==> src/rtl/sdram_host_port_if.sv <==
// Bundles the host request/response handshake and the SDRAM controller command
// interface used by sdram_host_port.
interface sdram_host_port_if #(
  parameter int unsigned HADDR_WIDTH = 24,
  parameter int unsigned DATA_WIDTH  = 16
);
  // Host side
  logic                   req_valid;
  logic                   req_ready;
  logic                   req_we;
  logic [HADDR_WIDTH-1:0] req_addr;
  logic [DATA_WIDTH-1:0]  req_wdata;
  logic                   rsp_valid;
  logic [DATA_WIDTH-1:0]  rsp_rdata;
  logic                   timeout_err;
  // Controller side
  logic [HADDR_WIDTH-1:0] haddr;
  logic [DATA_WIDTH-1:0]  data_input;
  logic                   rd_enable;
  logic                   wr_enable;
  logic                   busy;
  logic [DATA_WIDTH-1:0]  data_output;

  // Environment view: drives requests and plays the controller.
  modport master (
    output req_valid, req_we, req_addr, req_wdata, busy, data_output,
    input  req_ready, rsp_valid, rsp_rdata, timeout_err,
    input  haddr, data_input, rd_enable, wr_enable
  );

  // Host port view.
  modport slave (
    input  req_valid, req_we, req_addr, req_wdata, busy, data_output,
    output req_ready, rsp_valid, rsp_rdata, timeout_err,
    output haddr, data_input, rd_enable, wr_enable
  );
endinterface

==> src/rtl/sdram_host_port.sv <==
// Host front end for the SDRAM controller: queues single-word requests, issues them one at a
// time on the enable/busy handshake and returns read data on a one-cycle response strobe.
module sdram_host_port #(
  parameter int unsigned HADDR_WIDTH = 24,
  parameter int unsigned DATA_WIDTH  = 16,
  parameter int unsigned FIFO_DEPTH  = 4,
  parameter int unsigned ACK_TIMEOUT = 4
) (
  input  logic             clk,
  input  logic             rst,
  sdram_host_port_if.slave bus
);

  localparam int unsigned PtrW = $clog2(FIFO_DEPTH);
  localparam int unsigned CntW = PtrW + 1;
  localparam int unsigned AckW = $clog2(ACK_TIMEOUT + 1);

  typedef struct packed {
    logic                   we;
    logic [HADDR_WIDTH-1:0] addr;
    logic [DATA_WIDTH-1:0]  wdata;
  } req_t;

  typedef enum logic [1:0] {StIdle, StIssue, StAck, StBusy} state_e;

  req_t                   mem_q [FIFO_DEPTH];
  req_t                   mem_d [FIFO_DEPTH];
  logic [PtrW-1:0]        wr_ptr_q, wr_ptr_d;
  logic [PtrW-1:0]        rd_ptr_q, rd_ptr_d;
  logic [CntW-1:0]        count_q, count_d;
  state_e                 state_q, state_d;
  logic [AckW-1:0]        ack_cnt_q, ack_cnt_d;
  logic                   op_we_q, op_we_d;
  logic [HADDR_WIDTH-1:0] haddr_q, haddr_d;
  logic [DATA_WIDTH-1:0]  data_input_q, data_input_d;
  logic                   rsp_valid_q, rsp_valid_d;
  logic [DATA_WIDTH-1:0]  rsp_rdata_q, rsp_rdata_d;
  logic                   timeout_err_q, timeout_err_d;

  logic req_ready;
  logic push;
  logic pop;

  assign req_ready = (count_q != CntW'(FIFO_DEPTH));
  assign push      = bus.req_valid && req_ready;
  // Never start an operation while the controller is busy (e.g. refreshing).
  assign pop       = (state_q == StIdle) && (count_q != '0) && !bus.busy;

  always_comb begin
    mem_d    = mem_q;
    wr_ptr_d = wr_ptr_q;
    rd_ptr_d = rd_ptr_q;
    count_d  = count_q;
    if (push) begin
      mem_d[wr_ptr_q] = '{we: bus.req_we, addr: bus.req_addr, wdata: bus.req_wdata};
      wr_ptr_d        = wr_ptr_q + 1'b1;
    end
    if (pop) begin
      rd_ptr_d = rd_ptr_q + 1'b1;
    end
    case ({push, pop})
      2'b10:   count_d = count_q + 1'b1;
      2'b01:   count_d = count_q - 1'b1;
      default: count_d = count_q;
    endcase
  end

  always_comb begin
    state_d       = state_q;
    ack_cnt_d     = ack_cnt_q;
    op_we_d       = op_we_q;
    haddr_d       = haddr_q;
    data_input_d  = data_input_q;
    rsp_valid_d   = 1'b0;
    rsp_rdata_d   = rsp_rdata_q;
    timeout_err_d = timeout_err_q;
    unique case (state_q)
      StIdle: begin
        if (pop) begin
          op_we_d      = mem_q[rd_ptr_q].we;
          haddr_d      = mem_q[rd_ptr_q].addr;
          data_input_d = mem_q[rd_ptr_q].wdata;
          state_d      = StIssue;
        end
      end
      StIssue: begin
        ack_cnt_d = AckW'(ACK_TIMEOUT);
        state_d   = StAck;
      end
      StAck: begin
        if (bus.busy) begin
          state_d = StBusy;
        end else begin
          ack_cnt_d = ack_cnt_q - 1'b1;
          // Last of the ACK_TIMEOUT allowed busy samples has passed without an ack.
          if (ack_cnt_q == AckW'(1)) begin
            timeout_err_d = 1'b1;
            state_d       = StIdle;
          end
        end
      end
      StBusy: begin
        if (!bus.busy) begin
          if (!op_we_q) begin
            rsp_rdata_d = bus.data_output;
            rsp_valid_d = 1'b1;
          end
          state_d = StIdle;
        end
      end
      default: state_d = StIdle;
    endcase
  end

  always_ff @(posedge clk) begin
    if (rst) begin
      wr_ptr_q      <= '0;
      rd_ptr_q      <= '0;
      count_q       <= '0;
      state_q       <= StIdle;
      ack_cnt_q     <= '0;
      op_we_q       <= 1'b0;
      haddr_q       <= '0;
      data_input_q  <= '0;
      rsp_valid_q   <= 1'b0;
      rsp_rdata_q   <= '0;
      timeout_err_q <= 1'b0;
    end else begin
      wr_ptr_q      <= wr_ptr_d;
      rd_ptr_q      <= rd_ptr_d;
      count_q       <= count_d;
      state_q       <= state_d;
      ack_cnt_q     <= ack_cnt_d;
      op_we_q       <= op_we_d;
      haddr_q       <= haddr_d;
      data_input_q  <= data_input_d;
      rsp_valid_q   <= rsp_valid_d;
      rsp_rdata_q   <= rsp_rdata_d;
      timeout_err_q <= timeout_err_d;
    end
  end

  // Queue storage carries no reset; the pointers and count define validity.
  always_ff @(posedge clk) begin
    mem_q <= mem_d;
  end

  assign bus.req_ready   = req_ready;
  assign bus.rsp_valid   = rsp_valid_q;
  assign bus.rsp_rdata   = rsp_rdata_q;
  assign bus.timeout_err = timeout_err_q;
  assign bus.haddr       = haddr_q;
  assign bus.data_input  = data_input_q;
  assign bus.rd_enable   = (state_q == StIssue) && !op_we_q;
  assign bus.wr_enable   = (state_q == StIssue) && op_we_q;

endmodule
==> src/flat_wrapper.sv <==
// flat-port wrapper written by rule: the top's interface ports become plain ports
module sdram_host_port_flat 
#(
  parameter int unsigned HADDR_WIDTH = 24,
  parameter int unsigned DATA_WIDTH  = 16,
  parameter int unsigned FIFO_DEPTH  = 4,
  parameter int unsigned ACK_TIMEOUT = 4
)
  (clk, rst, bus_req_valid, bus_req_we, bus_req_addr, bus_req_wdata, bus_busy, bus_data_output, bus_req_ready, bus_rsp_valid, bus_rsp_rdata, bus_timeout_err, bus_haddr, bus_data_input, bus_rd_enable, bus_wr_enable);
  sdram_host_port_if #(.HADDR_WIDTH(HADDR_WIDTH), .DATA_WIDTH(DATA_WIDTH)) bus_i ();
  input  logic clk;
  input  logic rst;
  input wire logic [$bits(bus_i.req_valid)-1:0] bus_req_valid;
  input wire logic [$bits(bus_i.req_we)-1:0] bus_req_we;
  input wire logic [$bits(bus_i.req_addr)-1:0] bus_req_addr;
  input wire logic [$bits(bus_i.req_wdata)-1:0] bus_req_wdata;
  input wire logic [$bits(bus_i.busy)-1:0] bus_busy;
  input wire logic [$bits(bus_i.data_output)-1:0] bus_data_output;
  output wire logic [$bits(bus_i.req_ready)-1:0] bus_req_ready;
  output wire logic [$bits(bus_i.rsp_valid)-1:0] bus_rsp_valid;
  output wire logic [$bits(bus_i.rsp_rdata)-1:0] bus_rsp_rdata;
  output wire logic [$bits(bus_i.timeout_err)-1:0] bus_timeout_err;
  output wire logic [$bits(bus_i.haddr)-1:0] bus_haddr;
  output wire logic [$bits(bus_i.data_input)-1:0] bus_data_input;
  output wire logic [$bits(bus_i.rd_enable)-1:0] bus_rd_enable;
  output wire logic [$bits(bus_i.wr_enable)-1:0] bus_wr_enable;
  assign bus_i.req_valid = bus_req_valid;
  assign bus_i.req_we = bus_req_we;
  assign bus_i.req_addr = bus_req_addr;
  assign bus_i.req_wdata = bus_req_wdata;
  assign bus_i.busy = bus_busy;
  assign bus_i.data_output = bus_data_output;
  assign bus_req_ready = bus_i.req_ready;
  assign bus_rsp_valid = bus_i.rsp_valid;
  assign bus_rsp_rdata = bus_i.rsp_rdata;
  assign bus_timeout_err = bus_i.timeout_err;
  assign bus_haddr = bus_i.haddr;
  assign bus_data_input = bus_i.data_input;
  assign bus_rd_enable = bus_i.rd_enable;
  assign bus_wr_enable = bus_i.wr_enable;
  sdram_host_port #(.HADDR_WIDTH(HADDR_WIDTH), .DATA_WIDTH(DATA_WIDTH), .FIFO_DEPTH(FIFO_DEPTH), .ACK_TIMEOUT(ACK_TIMEOUT)) u_core (.clk(clk), .rst(rst), .bus(bus_i));
endmodule
==> config.mk <==
export PLATFORM = ihp-sg13g2
export DESIGN_NAME = sdram_host_port_flat
export DESIGN_NICKNAME = d
export VERILOG_FILES = /design/src/rtl/sdram_host_port_if.sv /design/src/rtl/sdram_host_port.sv /design/src/flat_wrapper.sv
export SDC_FILE = /design/constraint.sdc
export NUM_CORES = 1
export LEC_CHECK = 0
export BUFFER_PORTS_ARGS = -buffer_cell sg13g2_buf_1
export CORE_ASPECT_RATIO = 1.25
export CORE_MARGIN = 24
export CORE_UTILIZATION = 35
export DETAILED_ROUTE_END_ITERATION = 6
export PLACE_DENSITY = 0.53
export SLEW_MARGIN = 20
export SYNTH_ARGS = -nofsm -noshare
export SYNTH_HDL_FRONTEND = slang
export SYNTH_SLANG_ARGS = --single-unit
==> constraint.sdc <==
create_clock -name clk -period 1.16 [get_ports clk]
set_input_delay 0.058 -clock clk [delete_from_list [all_inputs] [get_ports clk]]
set_output_delay 0.058 -clock clk [all_outputs]
set_load 0.005 [all_outputs]
==> results.md, run 1 <==
* Metal2 wire length at ~18000 um
* Post-route ant nets at 0
* Worst-path clk slew at around 30 ps
* NetSw at roughly 0.0038 W
* Commonest non-fill, non-tap cell in the layout: tiehi
* Hold depth at 2
* Status: complete, no violations
* Sequential cell area fraction in the yosys report at 0.587
* DRT Wirelength at roughly 34000 um
* Post-synthesis instance area at roughly 0.020 mm2
* Global route overflow at 0
* End-of-flow core utilization at 0.444
* Mux share of post-synthesis cell area at 0.234
* Routed wl Metal3 at 15900 um
* XOR/XNOR Fraction of Synth Area at 0.00222
* Cell taking the most area after synthesis: dfrbpq_1
* Most frequent cells in the layout: tiehi, dfrbpq_1, mux2_1, buf_1, nand2_1
* Int Pwr at between 0.015 and 0.02 W
* Largest family of logic cells by synthesized area: multiplexers
* Area Overhead vs Synth at 24.9%
* Top-area cell type share of the netlist area at 0.587
* Max Buffers Root-to-Sink at 3
* Fillers at between 3000 and 4000
* Sw Share at 0.164
* Min cycle time layout at about 1100 ps
* CP Capture Type: flip-flop
* Fin. Hold Viols at 0
* Share of cells above drive strength 1 at 0.0902
* Clock power share at 0.305
* Final setup vio count at 0
* Non-Filler Instances at 1231
* Placed cell count at roughly 1100
* Area share of and/or/nand/nor cells after synthesis at 0.0659
* Die ar. at between 0.08 and 0.09 mm2
* Max-slew headroom at 0.905
* Total of max-cap violations at 0
* # rows at 69
* IO Pins at between 100 and 150
* Mapped Cells at ~750
* Count of different cell masters after synthesis at 31
* Register area at 0.0115 mm2
* Leakage at approximately 2100 nW
* DRC viols at 0
* Iter 0 DRT Violations at between 150 and 200
* RSZ-0062 raised after global routing: true
* Maximum vdd drop at 19600 uV
* Core area at approximately 0.055 mm2
* Power consumption at about 0.023 W
* Nets at 1291
* H-Tree Depth at 3
* Fin crit share at 0.942
* Placer Congestion at approximately 0.55
* Combinational power share at 0.101
* Actual slew at the worst max-slew pin at roughly 240 ps
* Worst Path Class, Setup: reg -> reg
* GR Util All Layers at 0.0561
* Post-synthesis register bit count at about 240
* WL/cell at between 20 and 30 um
* Final worst slack at roughly 67 ps
* DP Worst Slack at just under 20 ps
* Synth top area cells: dfrbpq_1, mux2_1, mux4_1
* WHS at between 15 and 20 ps
* Detailed placement HPWL at 26000 um
* FF-to-FF setup slack at a little under 70 ps
* CTS Sinks at 235
* PwrDens at between 900 and 1000 mW/mm2
* ANT cells at 0
* Starting Density at 0.355
* Worst-path maximum fanout at 8
* Worst skew pair latency at 290 ps
* Die H at 313 um
* DRT Pass-1 Iters at 4
* Multi-input logic area at ~0.0066 mm2
* Skew final at just under 7 ps
* Initial antenna violation count at 0
* Compound-Gate Fraction of Synth Area at 0.0357
* WL Metal4 at between 200 and 250 um
* Worst min-delay path class: in -> reg
* IO buf count at 121
* Clock Root Buffer: buf_8
* Worst EP required at roughly 1300 ps
* Worst reg2reg path depth at 6
* First-pass GRT wire length at between 50000 and 60000 um
* Largest net degree at the start of global routing at 9
* Syn. warnings at 1
* Tap cell count at 0
* Max-fanout violation count at 0
* Via Count at roughly 6500
* Die X at roughly 260 um
* Critical Path Start Type: flip-flop
* TritonCTS clock tree: done
* Synth Area per Inst at 26.1 um2
* Final Max Tran Viols at 0
* Max Freq at 915 MHz
* Number of global-route vias before repair at 7445
* Synth Flop Type: dfrbpq_1
* CTS buffer count at 39
* Vias per Instance at between 5 and 6
* Worst Path Arrival at about 1300 ps
* Sequential share of power at 0.594
-- path summary, 6_finish.rpt --
path / endpoint / start
max: u_core.mem_q[144]$_DFFE_PP_ / u_core.count_q[0]$_SDFFE_PP0P_
min: u_core.mem_q[112]$_DFFE_PP_ / bus_req_addr[14]
max reg2reg: u_core.mem_q[144]$_DFFE_PP_ / u_core.count_q[0]$_SDFFE_PP0P_
min reg2reg: u_core.bus.data_input[1]$_SDFFE_PP0P_ / u_core.bus.data_input[1]$_SDFFE_PP0P_
-- cells in the mapped netlist, types with 3 or more instances --
master	instances
mux4_1	41
inv_1	6
dfrbpq_1	235
nand2_1	118
mux2_1	165
buf_16	18
buf_1	12
nor3_1	4
buf_8	15
nor4_1	4
nor2_1	14
o21ai_1	5
nand2b_1	6
and3_1	3
buf_2	8
buf_4	7
xnor2_1	3
a221oi_1	3
a21oi_1	62
nor2b_1	6
-- cell families after synthesis --
kind of cell / after synthesis
AOI/OAI and AO/OA: 74
xor gates and xnor gates: 3
buffers and inverters: 66
DFF: 235
muxes: 208
other: 1
and+or+nand+nor: 164
-- metrics by stage --
stage / area, um2 / TNS [ps]
2_1_floorplan: 21300 / 0
3_3_place_gp: 21900 / 0
3_5_place_dp: 21900 / 0
4_1_cts: 24400 / 0
5_1_grt: 24500 / -1.84
6_report: 24500 / 0
-- power by group through the flow --
stage | logic (W) | clock network (W) | registers [W]
5_1_grt | 0.00263 | 0.00753 | 0.0141
6_report | 0.00237 | 0.00714 | 0.0139
3_3_place_gp | 0.00224 | 0 | 0.0140
4_1_cts | 0.00238 | 0.00724 | 0.0139
3_5_place_dp | 0.00225 | 0 | 0.0140
2_1_floorplan | 0.00195 | 0 | 0.0138
-- registers in the layout, indices dropped and copies added, names as in the netlist --
signal,cells
u_core.bus.haddr,24
u_core.bus.data_input,16
u_core.bus.timeout_err,1
u_core.wr_ptr_q,2
u_core.ack_cnt_q,3
u_core.count_q,3
u_core.rd_ptr_q,2
u_core.op_we_q,1
u_core.bus.rsp_valid,1
u_core.bus.rsp_rdata,16
u_core.state_q,2
u_core.mem_q,164
-- metal layers --
metal,GRT usage,vias to the layer above,share of wire
Metal1,-,3614,-
Metal3,0.0947,23,0.46
Metal4,0,0,0.0059
Metal5,0,-,0
Metal2,0.133,2874,0.53
-- critical path, stage by stage (launching register included) --
cell and delay [ps]:
dfrbpq_2 190, nor2_2 80, a21oi_2 120, nand3b_1 90
buf_4 160, buf_4 160, mux2_1 180
-- layout make-up --
type / instances / area share
Clock buffer: 42 / 0.0698
Inverter: 6 / 0.00141
Multi-Input combinational cell: 449 / 0.271
Sequential cell: 235 / 0.470
Tie cell: 235 / 0.0696
Timing Repair Buffer: 264 / 0.118
-- repair_timing --
item                       4_1_cts  5_1_grt
setup buffers                    0        1
hold endpoints to repair       130        0
resized for setup                1       20
hold buffers                    51        0
setup endpoints to repair        1      116
pin swaps                        0        5
(Power assumes the default switching activity.)
==> inputs of run 2 (changes only) <==
CORE_MARGIN = not set   (was 24)
GPL_TIMING_DRIVEN = 0   (was not set)
==> run 2 against run 1 <==
Core utilization grew 4.2 points. First-iteration DRC count grew 23%. Sequential power is essentially flat. Total power grew 2.2%. Die area shrank 9.0%. Combinational power grew 21%. Fmax shrank 1.3%.
==> results.md, run 2 (synthesized netlist as in run 1, its figures left out) <==
* Status: complete, no violations
* Skew final at 10.5 ps (+3.59 ps)
* WL/cell at 29.0 um (+4.0%)
* Final worst slack at 53.3 ps (-14.0 ps)
* Tap cell count at 0 (unchanged)
* Iter 0 DRT Violations at 242 (+23%)
* # rows at 69 (unchanged)
* Max reg flops at 164 (unchanged)
* Clock Root Buffer: buf_8
* Worst-path maximum fanout at 8 (unchanged)
* Share of cells above drive strength 1 at 0.147 (+0.0567)
* Slowest cell on crit path: dfrbpq_2
* GR Util All Layers at 0.0671 (+0.0111)
* ANT cells at 0 (unchanged)
* CTS buffer count at 39 (unchanged)
* Vias per Instance at 5.27 (-0.43%)
* Worst Path Arrival at 1260 ps (about the same)
* Max Freq at 904 MHz (-1.3%)
* CP Cell Sequence: buf_8 > buf_16 > nor3_2 > nand2b_1 > buf_8 > buf_16 > buf_4 > nand2_1 > a21oi_2
* TritonCTS clock tree: done
* CP Capture Type: flip-flop
* IO Pins at 122 (unchanged)
* Worst min-delay path class: in -> reg
* Total of max-cap violations at 0 (unchanged)
* Commonest non-fill, non-tap cell in the layout: tiehi
* Total negative slack at 0 ps (unchanged)
* Starting Density at 0.356 (+0.000808)
* DRT Wirelength at 37200 um (+8.2%)
* Maximum vdd drop at 7310 uV (-63%)
* Number of global-route vias before repair at 7465 (+0.27%)
* Nets at 1340 (+3.8%)
* Area Overhead vs Synth at 36.4%
* Slowest stage delay, CP at 190 ps (about the same)
* Worst-path clk slew at 30 ps (about the same)
* Most frequent cells in the layout: tiehi, dfrbpq_1, mux2_1, buf_1, nand2_1
* Final setup vio count at 0 (unchanged)
* First-pass GRT wire length at 55900 um (+5.5%)
* Detailed placement HPWL at 27400 um (+5.0%)
* Fillers at 3027 (-5.2%)
* DP Worst Slack at -533 ps (-553 ps)
* Max-slew headroom at 0.859 (-0.0461)
* IO buf count at 119 (-1.7%)
* Max Buffers Root-to-Sink at 3 (unchanged)
* Core area at 0.0551 mm2 (-0.23%)
* Min cycle time layout at 1110 ps (+14.0 ps)
* Die X at 247 um (-5.0%)
* Via Count at 6741 (+3.5%)
* Final Max Tran Viols at 0 (unchanged)
* Top reg by flops: u_core.mem_q
* CTS Sinks at 235 (unchanged)
* Worst skew pair latency at 300 ps (about the same)
* Placer Congestion at 0.493 (-9.9%)
* Global route overflow at 0 (unchanged)
* Die H at 300 um (-4.2%)
* PwrDens at 894 mW/mm2 (-6.4%)
* Fin. Hold Viols at 0 (unchanged)
* DRC viols at 0 (unchanged)
* Fin crit share at 0.954 (+0.0120)
* Post-route ant nets at 0 (unchanged)
* Die ar. at 0.0740 mm2 (-9.0%)
* Largest net degree at the start of global routing at 9 (unchanged)
* H-Tree Depth at 3 (unchanged)
* Worst Path Class, Setup: reg -> reg
* Initial antenna violation count at 0 (unchanged)
* Max-fanout violation count at 0 (unchanged)
* Actual slew at the worst max-slew pin at 353 ps (+116 ps)
* Critical Path Start Type: flip-flop
* DRT Pass-1 Iters at 4 (unchanged)
* Worst EP required at 1320 ps (about the same)
* RSZ-0062 raised after global routing: true
* Leakage at 2000 nW (-4.1%)
-- run 2: stage by stage --
stage	power, W	instances	hold WS, ps	util	area [um2]
6_report	0.0239	1280	105	0.486	26800
5_1_grt	0.0248	1280	105	0.486	26800
4_1_cts	0.0240	1270	80.9	0.477	26300
3_5_place_dp	0.0164	1150	228	0.409	22500
3_3_place_gp	0.0163	1104	229	0.403	22200
2_1_floorplan	0.0157	985	164	-	21300
-- run 2: worst max-delay path, delay by kind of cell, from the launching register on --
kind	cells	cell delay [ps]
DFF	1	190
and+or+nand+nor	3	290
AOI/OAI and AO/OA	1	50
buffers and inverters	5	430
-- run 2: area by class of cell --
cell class | count | area (um2) | area share
buffer | 56 | 1500 | 0.0560
sequential | 235 | 11500 | 0.431
multi-input combinational | 449 | 6830 | 0.255
inverter | 6 | 32.7 | 0.00122
timing repair buffer | 257 | 3460 | 0.129
clock buffer | 42 | 1710 | 0.0639
tie | 235 | 1710 | 0.0638
-- run 2: path summary, 6_finish.rpt --
| kind | to | cells after the start | slack [ps] | from |
|---|---|---|---|---|
| setup / recovery | u_core.bus.data_input[13]$_SDFFE_PP0P_ | 9 | 50 | u_core.state_q[1]$_SDFFE_PP0P_ |
| hold / removal | u_core.count_q[1]$_SDFFE_PP0P_ | 3 | 100 | bus_req_valid |
| setup reg to reg | u_core.bus.data_input[13]$_SDFFE_PP0P_ | 9 | 50 | u_core.state_q[1]$_SDFFE_PP0P_ |
| hold reg to reg | u_core.bus.data_input[9]$_SDFFE_PP0P_ | 2 | 290 | u_core.bus.data_input[9]$_SDFFE_PP0P_ |
-- run 2: timing repair --
item | 4_1_cts | 5_1_grt
endpoints found under the hold margin | 173 | 0
setup buffers | 22 | 14
resized for setup | 131 | 57
pin swaps | 10 | 14
hold buffers | 58 | 0
setup endpoints to repair | 212 | 192
-- run 2: power breakdown --
| group | total, W | switching [W] | internal [W] |
|---|---|---|---|
| Clock | 0.00716 | 0.00246 | 0.00469 |
| Sequential | 0.0139 | 0.000578 | 0.0133 |
| Combinational | 0.00287 | 0.000932 | 0.00194 |
| Total | 0.0239 | 0.00397 | 0.0199 |
-- run 2: metal layers --
| layer | wire length (um) | GRT usage |
|---|---|---|
| Metal2 | 19900 | 0.164 |
| Metal3 | 17000 | 0.110 |
| Metal4 | 327 | 0 |
| Metal5 | 0 | 0 |
==> inputs of run 3 (changes only) <==
SETUP_SLACK_MARGIN = 0.2   (was not set)
==> run 3 against run 2 <==
The flow now finishes with violations (negative setup slack). Critical endpoint is now u_core.mem_q[53]$_DFFE_PP_. Final cell count increased by 2.3%. Critical path depth unchanged. Die area is the same. Design area up 6.7%. Sequential power is essentially flat. Largest power group unchanged. Fmax is 8.3% lower.
==> results.md, run 3 (synthesized netlist as in run 1, its figures left out) <==
* Fillers at 2856 (-5.6%)
* Post-DP Area at 0.0225 mm2 (about the same)
* Post-route ant nets at 0 (unchanged)
* RSZ-0062 raised after global routing: true
* Critical Path Start Type: flip-flop
* Number of global-route vias before repair at 7745 (+3.8%)
* First-pass GRT wire length at 57500 um (+2.8%)
* Failing checks: negative setup slack
* Global route overflow at 0 (unchanged)
* Crit path top cell by count: buf_16
* Die H at 300 um (unchanged)
* DRC viols at 0 (unchanged)
* CP Cell Sequence: buf_16 > buf_16 > nor2_2 > a21oi_2 > nand3b_1 > buf_8 > buf_16 > buf_16 > mux2_1
* Largest net degree at the start of global routing at 9 (unchanged)
* CP bufs+invs at 5 (unchanged)
* Leakage at 1950 nW (-2.8%)
* Skew final at 6.72 ps (-3.76 ps)
* Worst-path clk slew at 30 ps (about the same)
* Area Overhead vs Synth at 45.5%
* Max Freq at 829 MHz (-8.3%)
* CTS Sinks at 235 (unchanged)
* Max-fanout violation count at 0 (unchanged)
* Die X at 247 um (unchanged)
* Max Buffers Root-to-Sink at 3 (unchanged)
* Total of max-cap violations at 0 (unchanged)
* Max-slew headroom at 0.863 (+0.00414)
* Total negative slack at -3880 ps (-3880 ps)
* Hold depth at 2 (-1)
* Core area at 0.0551 mm2 (unchanged)
* PwrDens at 850 mW/mm2 (-4.9%)
* Final setup vio count at 168 (+168)
* Initial antenna violation count at 0 (unchanged)
* Crit path max-delay family: buffers and inverters
* ANT cells at 0 (unchanged)
* H-Tree Depth at 3 (unchanged)
* Worst reg2reg path depth at 9 (unchanged)
* Max reg flops at 164 (unchanged)
* Iter 0 DRT Violations at 218 (-9.9%)
* Die ar. at 0.0740 mm2 (unchanged)
* GR Util All Layers at 0.0690 (+0.00191)
* Final worst slack at -46.6 ps (-99.9 ps)
* Starting Density at 0.356 (unchanged)
* IO buf count at 119 (unchanged)
* IO Pins at 122 (unchanged)
* WHS at 32.4 ps (-72.1 ps)
* Post-route cell area at 0.0285 mm2 (+6.7%)
* Worst Path Class, Setup: reg -> reg
* Fin crit share at 1.04 (+0.0861)
* Final Max Tran Viols at 0 (unchanged)
* Fin. Hold Viols at 0 (unchanged)
* CP Capture Type: flip-flop
* Top reg by flops: u_core.mem_q
* Worst-path maximum fanout at 8 (unchanged)
* WP depth at 9 (unchanged)
* # rows at 69 (unchanged)
* Maximum vdd drop at 30000 uV (+310%)
* DRT Wirelength at 38900 um (+4.8%)
* Worst min-delay path class: in -> reg
* WL/cell at 29.7 um (+2.4%)
* Via Count at 6926 (+2.7%)
* Worst Path Arrival at 1370 ps (+110 ps)
* Commonest non-fill, non-tap cell in the layout: tiehi
* Status: finished with violations
* Detailed placement HPWL at 27500 um (+0.64%)
* Worst skew pair latency at 290 ps (about the same)
* Worst EP required at 1330 ps (about the same)
* Most frequent cells in the layout: tiehi, dfrbpq_1, mux2_1, buf_1, buf_16
* Slowest stage delay, CP at 200 ps (about the same)
* Min cycle time layout at 1210 ps (+99.9 ps)
* Nets at 1369 (+2.2%)
* Slowest cell on crit path: dfrbpq_2
* Tap cell count at 0 (unchanged)
* Placer Congestion at 0.496 (+0.61%)
* Vias per Instance at 5.29 (+0.47%)
* Share of cells above drive strength 1 at 0.244 (+0.0968)
* CTS buffer count at 39 (unchanged)
* Actual slew at the worst max-slew pin at 343 ps (-10.4 ps)
* Clock Root Buffer: buf_8
* TritonCTS clock tree: done
* DRT Pass-1 Iters at 4 (unchanged)
run 3: final timing paths:
| path | endpoint | slack (ps) | from |
|---|---|---|---|
| max | u_core.mem_q[53]$_DFFE_PP_ | -50 | u_core.count_q[0]$_SDFFE_PP0P_ |
| min | u_core.mem_q[12]$_DFFE_PP_ | 30 | bus_req_wdata[12] |
| max reg2reg | u_core.mem_q[53]$_DFFE_PP_ | -50 | u_core.count_q[0]$_SDFFE_PP0P_ |
| min reg2reg | u_core.bus.haddr[1]$_SDFFE_PP0P_ | 290 | u_core.bus.haddr[1]$_SDFFE_PP0P_ |
run 3: worst register-to-register path, stage delays in order (launching register included):
cell,delay [ps]
dfrbpq_2,200
buf_16,80
buf_16,60
nor2_2,30
a21oi_2,120
nand3b_1,160
buf_8,140
buf_16,90
buf_16,80
mux2_1,130
run 3: layer usage:
metal / share of wire / wire length, um / vias up / global-route usage
Metal1: - / - / 3788 / -
Metal2: 0.56 / 21700 / 3110 / 0.173
Metal4: 0.0035 / 135 / 0 / 0.000118
Metal5: 0 / 0 / - / 0
Metal3: 0.44 / 17100 / 28 / 0.110
run 3: layout make-up:
class | instances | area [um2] | share of cell area
Inverter | 6 | 45.4 | 0.00159
Clock buffer | 42 | 1710 | 0.0599
Sequential cell | 235 | 11500 | 0.404
Buffer | 60 | 1640 | 0.0576
Tie cell | 235 | 1710 | 0.0597
Timing Repair Buffer | 282 | 4670 | 0.164
Multi-Input combinational cell | 449 | 7250 | 0.254
run 3: power by group:
group / switching (W) / internal (W)
clock: 0.00244 / 0.00470
combinational: 0.00105 / 0.00219
sequential: 0.000587 / 0.0133
run 3: stage by stage:
stage / total power (W) / cells / utilization / worst slack [ps]
2_1_floorplan: 0.0157 / 985 / - / 162
3_3_place_gp: 0.0163 / 1104 / 0.403 / -11.6
3_5_place_dp: 0.0164 / 1150 / 0.409 / -451
4_1_cts: 0.0243 / 1290 / 0.503 / -79.9
5_1_grt: 0.0251 / 1309 / 0.518 / -130
6_report: 0.0243 / 1309 / 0.518 / -46.6
run 3: timing repair:
action / in CTS / in global routing
resized for setup: 288 / 72
hold buffers: 57 / 0
setup buffers: 41 / 19
endpoints found under the hold margin: 175 / 0
gates cloned: 0 / 0
setup endpoints to repair: 228 / 233
pin swaps: 58 / 47
